`config.mk`:
```
export PLATFORM = ihp-sg13g2
export DESIGN_NAME = race_arbiter_flat
export DESIGN_NICKNAME = d
export VERILOG_FILES = /design/src/rtl/race_arbiter_if.sv /design/src/rtl/race_arbiter.sv /design/src/flat_wrapper.sv
export SDC_FILE = /design/constraint.sdc
export NUM_CORES = 1
export LEC_CHECK = 0
export CORE_MARGIN = 20
export CORE_UTILIZATION = 45
export DETAILED_ROUTE_END_ITERATION = 10
export DONT_BUFFER_PORTS = 1
export PLACE_DENSITY_LB_ADDON = 0.1
export SLEW_MARGIN = 25
export SYNTH_ARGS = -nofsm -noshare
export SYNTH_HDL_FRONTEND = slang
export SYNTH_SLANG_ARGS = --single-unit
```
`constraint.sdc`:
```
create_clock -name clk -period 2.5 [get_ports clk]
set_clock_uncertainty 0.1 [all_clocks]
set_input_delay 0.25 -clock clk [delete_from_list [all_inputs] [get_ports clk]]
set_output_delay 0.25 -clock clk [all_outputs]
set_load 0.05 [all_outputs]
```
`src/rtl/race_arbiter_if.sv`:
```
// Bundle between the requesters/observer and the race arbiter.
// The slave modport is the arbiter's view, the master modport is the environment's view.
interface race_arbiter_if #(
    parameter int N     = 4,
    parameter int CNT_W = 8
);
    logic [N-1:0]     req;
    logic [N-1:0]     ack;
    logic [N-1:0]     grant;
    logic             busy;
    logic             obs_start;
    logic             obs_done;
    logic [CNT_W-1:0] race_cycles;
    logic             late;

    modport master (
        output req,
        output obs_done,
        input  ack,
        input  grant,
        input  busy,
        input  obs_start,
        input  race_cycles,
        input  late
    );

    modport slave (
        input  req,
        input  obs_done,
        output ack,
        output grant,
        output busy,
        output obs_start,
        output race_cycles,
        output late
    );
endinterface

```
`src/rtl/race_arbiter.sv`:
```
// Round-robin arbiter sharing one start/done race observer among N requesters,
// timing each race in cycles and returning the result with a one-hot ack.
module race_arbiter #(
    parameter int N       = 4,
    parameter int CNT_W   = 8,
    parameter int TIMEOUT = 200
) (
    input  logic           clk,
    input  logic           rst_l,
    race_arbiter_if.slave  bus
);
    localparam int PTR_W = (N > 1) ? $clog2(N) : 1;
    localparam logic [CNT_W-1:0] CNT_MAX   = '1;
    localparam logic [CNT_W-1:0] TIMEOUT_C = CNT_W'(TIMEOUT);

    typedef enum logic [1:0] {
        IDLE    = 2'd0,
        START   = 2'd1,
        RELEASE = 2'd2,
        ACK     = 2'd3
    } state_t;

    state_t           state_reg, state_next;
    logic [PTR_W-1:0] ptr_reg, ptr_next;
    logic [PTR_W-1:0] win_reg, win_next;
    logic [N-1:0]     grant_reg, grant_next;
    logic [N-1:0]     ack_reg, ack_next;
    logic             obs_start_reg, obs_start_next;
    logic             busy_reg, busy_next;
    logic             late_reg, late_next;
    logic [CNT_W-1:0] cnt_reg, cnt_next;
    logic [CNT_W-1:0] race_cycles_reg, race_cycles_next;

    logic [PTR_W-1:0] scan_idx;
    logic [PTR_W-1:0] cand_idx;
    logic             scan_hit;
    logic [N-1:0]     scan_onehot;

    // First asserted request at or after the round-robin pointer, wrapping.
    always_comb begin
        scan_idx = '0;
        cand_idx = '0;
        scan_hit = 1'b0;
        for (int k = 0; k < N; k++) begin
            cand_idx = PTR_W'((int'(ptr_reg) + k) % N);
            if (!scan_hit && bus.req[cand_idx]) begin
                scan_hit = 1'b1;
                scan_idx = cand_idx;
            end
        end
    end

    genvar gi;
    generate
        for (gi = 0; gi < N; gi++) begin : g_onehot
            assign scan_onehot[gi] = (scan_idx == PTR_W'(gi));
        end
    endgenerate

    always_comb begin
        state_next       = state_reg;
        ptr_next         = ptr_reg;
        win_next         = win_reg;
        grant_next       = grant_reg;
        ack_next         = ack_reg;
        obs_start_next   = obs_start_reg;
        busy_next        = busy_reg;
        late_next        = late_reg;
        cnt_next         = cnt_reg;
        race_cycles_next = race_cycles_reg;

        case (state_reg)
            IDLE: begin
                // obs_done is deliberately ignored here: a stale done must not start anything.
                if (|bus.req) begin
                    win_next       = scan_idx;
                    grant_next     = scan_onehot;
                    obs_start_next = 1'b1;
                    busy_next      = 1'b1;
                    cnt_next       = '0;
                    late_next      = 1'b0;
                    state_next     = START;
                end
            end
            START: begin
                if (cnt_reg != CNT_MAX) begin
                    cnt_next = cnt_reg + 1'b1;
                end
                if (cnt_reg >= TIMEOUT_C) begin
                    late_next = 1'b1;
                end
                if (bus.obs_done) begin
                    race_cycles_next = cnt_reg;
                    obs_start_next   = 1'b0;
                    state_next       = RELEASE;
                end
            end
            RELEASE: begin
                if (!bus.obs_done) begin
                    ack_next   = grant_reg;
                    state_next = ACK;
                end
            end
            ACK: begin
                if (!bus.req[win_reg]) begin
                    ack_next   = '0;
                    grant_next = '0;
                    busy_next  = 1'b0;
                    ptr_next   = PTR_W'((int'(win_reg) + 1) % N);
                    state_next = IDLE;
                end
            end
            default: begin
                state_next = IDLE;
            end
        endcase
    end

    always_ff @(posedge clk or negedge rst_l) begin
        if (!rst_l) begin
            state_reg       <= IDLE;
            ptr_reg         <= '0;
            win_reg         <= '0;
            grant_reg       <= '0;
            ack_reg         <= '0;
            obs_start_reg   <= 1'b0;
            busy_reg        <= 1'b0;
            late_reg        <= 1'b0;
            cnt_reg         <= '0;
            race_cycles_reg <= '0;
        end else begin
            state_reg       <= state_next;
            ptr_reg         <= ptr_next;
            win_reg         <= win_next;
            grant_reg       <= grant_next;
            ack_reg         <= ack_next;
            obs_start_reg   <= obs_start_next;
            busy_reg        <= busy_next;
            late_reg        <= late_next;
            cnt_reg         <= cnt_next;
            race_cycles_reg <= race_cycles_next;
        end
    end

    assign bus.grant       = grant_reg;
    assign bus.ack         = ack_reg;
    assign bus.obs_start   = obs_start_reg;
    assign bus.busy        = busy_reg;
    assign bus.late        = late_reg;
    assign bus.race_cycles = race_cycles_reg;

    a_grant_onehot0: assert property (@(posedge clk) disable iff (!rst_l) $onehot0(grant_reg));
    a_ack_onehot0:   assert property (@(posedge clk) disable iff (!rst_l) $onehot0(ack_reg));
    a_ack_in_grant:  assert property (@(posedge clk) disable iff (!rst_l) (ack_reg & ~grant_reg) == '0);
    a_start_busy:    assert property (@(posedge clk) disable iff (!rst_l) obs_start_reg |-> busy_reg);
endmodule

```
`src/flat_wrapper.sv`:
```
// flat-port wrapper written by rule: the top's interface ports become plain ports
module race_arbiter_flat 
#(
    parameter int N       = 4,
    parameter int CNT_W   = 8,
    parameter int TIMEOUT = 200
)
  (clk, rst_l, bus_req, bus_obs_done, bus_ack, bus_grant, bus_busy, bus_obs_start, bus_race_cycles, bus_late);
  race_arbiter_if #(.N(N), .CNT_W(CNT_W)) bus_i ();
  input  logic clk;
  input  logic rst_l;
  input wire logic [$bits(bus_i.req)-1:0] bus_req;
  input wire logic [$bits(bus_i.obs_done)-1:0] bus_obs_done;
  output wire logic [$bits(bus_i.ack)-1:0] bus_ack;
  output wire logic [$bits(bus_i.grant)-1:0] bus_grant;
  output wire logic [$bits(bus_i.busy)-1:0] bus_busy;
  output wire logic [$bits(bus_i.obs_start)-1:0] bus_obs_start;
  output wire logic [$bits(bus_i.race_cycles)-1:0] bus_race_cycles;
  output wire logic [$bits(bus_i.late)-1:0] bus_late;
  assign bus_i.req = bus_req;
  assign bus_i.obs_done = bus_obs_done;
  assign bus_ack = bus_i.ack;
  assign bus_grant = bus_i.grant;
  assign bus_busy = bus_i.busy;
  assign bus_obs_start = bus_i.obs_start;
  assign bus_race_cycles = bus_i.race_cycles;
  assign bus_late = bus_i.late;
  race_arbiter #(.N(N), .CNT_W(CNT_W), .TIMEOUT(TIMEOUT)) u_core (.clk(clk), .rst_l(rst_l), .bus(bus_i));
endmodule
```
Word level (Yosys, flattened, before mapping). Cells that the tools add are included.

Muxes and demuxes: 38. Eq/ne operators: 13. Bitwise operators: 1. Multiply operators: 0. Order comparisons: 6. Shift operators: 0. Add/sub/neg operators: 5. Divide/modulo/power cells: 0. Reduce and logical (&&, ||, !) cells: 21.

Operators with widths (count): 2-bit 2-to-1 mux (8); 8-bit 2-to-1 mux (2); 4-bit one-hot mux with 2 select lines (2); 8-bit one-hot mux with 2 select lines (1); 2-bit by 3-bit less-than comparator with 1-bit output, second input constant (5); 3-bit AND reduction (5); 1-bit 2-to-1 mux (13); 4-bit 2-to-1 mux (3); 1-bit binary-select mux with 2-bit select (5); 8-bit by 1-bit adder with 8-bit output, second input constant (1); 2-bit == test, second input constant (4); 8-bit >= comparator, second input constant (1); 8-bit != test, second input constant (1); 2-bit one-hot mux with 4 select lines (1); 2-bit by 1-bit != test with 1-bit output, second input constant (3); 2-bit != test, second input constant (3); 1-bit one-hot mux with 2 select lines (3); 2-bit AND reduction (3); 2-bit nonzero test (3); 2-bit by 1-bit adder with 2-bit output, second input constant (2); 2-bit adder, second input constant (2); 2-bit by 1-bit == test with 1-bit output, second input constant (2); 2-bit zero test (2); 4-bit AND reduction (1); other kinds (4) (8).

Bits in read-only memories: 0. Bits in latches: 0. Bits of input ports: 7. Register bits: 33. Memories kept: 0. Bits in writable memories: 0.

Longest topological paths before layout.
Depth in word-level cells: 15. Mapped depth: 6. Depth with buffers taken out: 4.

Worst setup path after synthesis. Ideal clock, no wire load.

Path type: input to register. Start: in bus_req[3]. End: reg u_core.cnt_reg[1]. Buffers on the path: 1. Required time: 2283 ps. Arrival time: 815 ps. Setup time: 117 ps. Path slack: 1468 ps. Stages: 5. Cell sequence: or4_1 -> nand2_2 -> buf_8 -> and2_2 -> a21o_1.

Longest elaborated chain between the ends: 3.

RTL lines: from (decl) (line flat_wrapper.sv:12) `input wire logic [$bits(bus_i.req)-1:0] bus_req;`; 4-bit OR reduction (line race_arbiter.sv:75) `if (|bus.req) begin`; 2-bit by 1-bit != test with 1-bit output (no source line); 3-bit AND reduction (no source line); to (signal assigned) (line race_arbiter.sv:140) `cnt_reg <= cnt_next;`; to (decl) (line race_arbiter.sv:31) `logic [CNT_W-1:0] cnt_reg, cnt_next;`.

Every way passes these cells. A chain may end at the register's enable or synchronous reset.

Worst setup path in the final report.
Start: reg u_core.state_reg[1]. End: reg u_core.grant_reg[3] (netlist: u_core.bus.grant[3]).

Longest elaborated chain between the ends: 3. Elaborated cells between the ends (all ways): 7. Those cells by class: eq/ne (3); mux (1); reduce/logical (3).

RTL lines: from (decl) (line race_arbiter.sv:23) `state_t state_reg, state_next;`; from (signal assigned) (line race_arbiter.sv:132) `state_reg <= state_next;`; 2-bit == test / 2-bit zero test (equally long branches) (line race_arbiter.sv:72) `case (state_reg)`; 2-bit != test (no source line) (tied with other cells); 3-bit AND reduction (no source line); to (signal assigned) (line race_arbiter.sv:135) `grant_reg <= grant_next;`; to (decl) (line race_arbiter.sv:26) `logic [N-1:0] grant_reg, grant_next;`.

Parallel ways exist; a longest one is shown, timed or not.

==> results by group <==
Cells and area
  • Share of post-route cells with drive strength above 1: 8.05%
  • Ant diodes: 0
  • Most common library cell in the layout ignoring fill and taps: dfrbpq_1
  • Commonest non-fill, non-tap cells in the layout: dfrbpq_1, o21ai_1, nand2_1
  • Nets: 176
  • Area grow syn2layout: 4.71%
  • Final Util: around half

Routing
  • DR WL Metal3: between 2000 and 2500 um
  • DR vias/cell: 6.78
  • Metal4 WL: 67 um
  • Antenna Nets Post-Route: 0
  • Via count: between 1000 and 1500
  • WL final: 4890 um
  • Residual DRC: 0
  • WL/cell: 28.1 um
  • 1st-iter DRT viols: 39
  • DRT Pass-1 Iters: 4
  • Metal2 Wirelength: 2500 um

Yosys
  • Mapped Avg Cell Area: ~19 sq um
  • Share of the synthesized area in the top cell type: 55.3%
  • Synth cell types: 31
  • Sequential fraction of the synthesis area: 55.3%
  • YS warnings: 1
  • Syn Nets: ~170
  • XOR/XNOR Fraction of Synth Area: 1.99%
  • Post-synthesis cell count: 158
  • Biggest area consumer among synthesized cells: dfrbpq_1
  • Largest cells by area after synthesis: dfrbpq_1, o21ai_1, mux2_1
  • Simple-gate share of the synthesized area: 17.8%
  • Synthesis-stage register bit count: 33
  • Mapped cell area: 2920 sq um
  • Post-synthesis mux area share: under 10%
  • Main combinational cell family by area after synthesis: simple AND/OR/NAND/NOR gates
  • Compound-gate portion of the synthesized area: between 10% and 20%

CTS
  • Resized Gates After CTS: 0
  • Clock sink total: 33
  • # H-tree levels: 3
  • Cts hold-fix bufs: 0
  • Post-CTS setup buffer count: 0
  • Clk Latency, worst-skew pair: 0.23 ns
  • CTS tree: done
  • Root buf cell: buf_4
  • Clock transition at the registers of the reported paths: 0.04 ns
  • Clock buffer depth: 2
  • Total CTS buffers: 9

Power and ir drop
  • Clock power frac: 13.9%
  • Total power: roughly 2.0 mW
  • Maximum VDD drop: 3.56 mV
  • Sw Pwr: 0.630 mW
  • Sequential Power Share: 66.0%
  • Leakage: between 200 and 250 nW
  • Combinational share of power: 20.1%
  • Pint: ~1.3 mW
  • PwrDens: between 600 and 700 nW/um^2
  • Sw Ratio: ~32%

GRT
  • First-pass GRT wire length: 7710 um
  • Largest net degree at the start of global routing: 34
  • Number of global-route vias before repair: 1195
  • Initial antenna violation count: 0
  • GRT Residual Overflow: 0
  • GRT Overall Usage: just over 5%

Die
  • Die Wd: 121 um
  • Tap cells: 0
  • FP Rows: 20
  • Core Footprint: 6060 sq um
  • Die Y: 121 um
  • Top Ports: 26
  • Initial core utilization: 48.3%
  • Die Footprint: 14500 sq um

Worst hold path
  • Hold Crit Class: in -> async

Critical path
  • CP endpoint kind: flip-flop
  • CP Max Fanout: 8
  • Crit Path Class: reg -> reg
  • CP startpoint kind: flip-flop
  • Arr. time, crit path: ~1.2 ns
  • Worst Path Required: approximately 2.5 ns
  • FF-to-FF setup slack: 1.27 ns

Place
  • Post-DP HPWL: ~3500 um
  • IO buf count: 0
  • Placer Congestion: around 0.49
  • Place WS: around 1.3 ns

Timing
  • Actual slew at the worst max-slew pin: 0.283 ns
  • Final min period: 1.23 ns
  • Slack of the critical path: 1.27 ns
  • RSZ-0062 raised after global routing: no
  • Final Hold Violating Endpoints: 0
  • Max-fanout violation count: 0
  • # setup viols final: 0
  • Pins Over Slew Limit: 0
  • Setup TNS: 0 ns
  • Period Utilization, post-route: roughly half
  • Rel. slew slack: 88.7%
  • Max Freq: 814 MHz

Status
  • Outcome: completed

Job
  • Max cap viols: 0
per-layer routing:
layer | part of all wire [%] | vias up | global-route usage (%)
Metal1 | - | 616 | -
Metal2 | 51 | 541 | 12.8
Metal3 | 48 | 21 | 8.14
Metal4 | 1.4 | 2 | 0
Metal5 | 0.020 | - | 0
synthesized netlist by cell type:
| cell type | instances |
|---|---|
| or2_1 | 1 |
| buf_8 | 1 |
| mux2_1 | 8 |
| nor3_1 | 4 |
| nand2_2 | 2 |
| a21oi_1 | 8 |
| and4_1 | 1 |
| xnor2_1 | 2 |
| nand4_1 | 3 |
| nand3b_1 | 1 |
| or3_2 | 1 |
| and2_1 | 2 |
| nand2_1 | 14 |
| buf_4 | 1 |
| nor2_1 | 8 |
| or4_1 | 1 |
| o21ai_1 | 18 |
| buf_2 | 4 |
| and3_1 | 2 |
| a22oi_1 | 8 |
| nor2b_1 | 4 |
| a221oi_1 | 1 |
| and2_2 | 2 |
| or3_1 | 1 |
| nand3_1 | 6 |
| a21o_1 | 8 |
| dfrbpq_1 | 33 |
| inv_1 | 6 |
| xor2_1 | 2 |
| nand2b_1 | 4 |
| mux4_1 | 1 |
power groups by stage:
stage / Combinational [mW] / Sequential, mW / Clock (mW)
global placement: 0.388 / 1.31 / 0
floorplan: 0.357 / 1.25 / 0
detailed placement: 0.390 / 1.31 / 0
finish: 0.394 / 1.29 / 0.273
global route: 0.440 / 1.32 / 0.303
CTS: 0.395 / 1.30 / 0.281
cell families (layout without fill, tap and decap cells):
logic type | Yosys count | count (layout)
buffers and inverters | 12 | 28
flip-flops | 33 | 33
multiplexers | 9 | 9
XOR/XNOR | 4 | 4
AO/OA/AOI/OAI | 43 | 43
AND/OR/NAND/NOR | 57 | 57
path summary, 6_finish.rpt:
kind                                      from                   endpoint  cells after the start
max                        u_core.state_reg[1]        u_core.bus.grant[3]                      5
min                                      rst_l  u_core.bus.race_cycles[3]                      0
min in group clk                    bus_req[1]          u_core.ptr_reg[0]                      2
max in group asynchronous                rst_l  u_core.bus.race_cycles[2]                      0
max reg2reg                u_core.state_reg[1]        u_core.bus.grant[3]                      5
min reg2reg                  u_core.cnt_reg[4]          u_core.cnt_reg[4]                      1
stage by stage:
step / hold slack, ns / instances / area [sq um]
finish: 0.0186 / 174 / 3060
floorplan: 0.196 / 158 / 2920
global route: 0.000568 / 174 / 3060
global placement: 0.208 / 158 / 2890
CTS: 0.0229 / 174 / 3060
detailed placement: 0.207 / 158 / 2890
area by class of cell:
type	instances	area (sq um)
flip-flops and latches	33	1620
inverters	6	32.7
clock inverters	7	38.1
multi-input cells	113	1200
clock buffers	9	131
repair buffers	6	43.5
fillers	335	3000
critical path: stages, from the launching register on:
cell and delay, ns:
dfrbpq_1 0.24, nor2_1 0.16, nand2_2 0.13, buf_1 0.16, or3_2 0.22, o21ai_1 0.09
(Power assumes the default switching activity.)
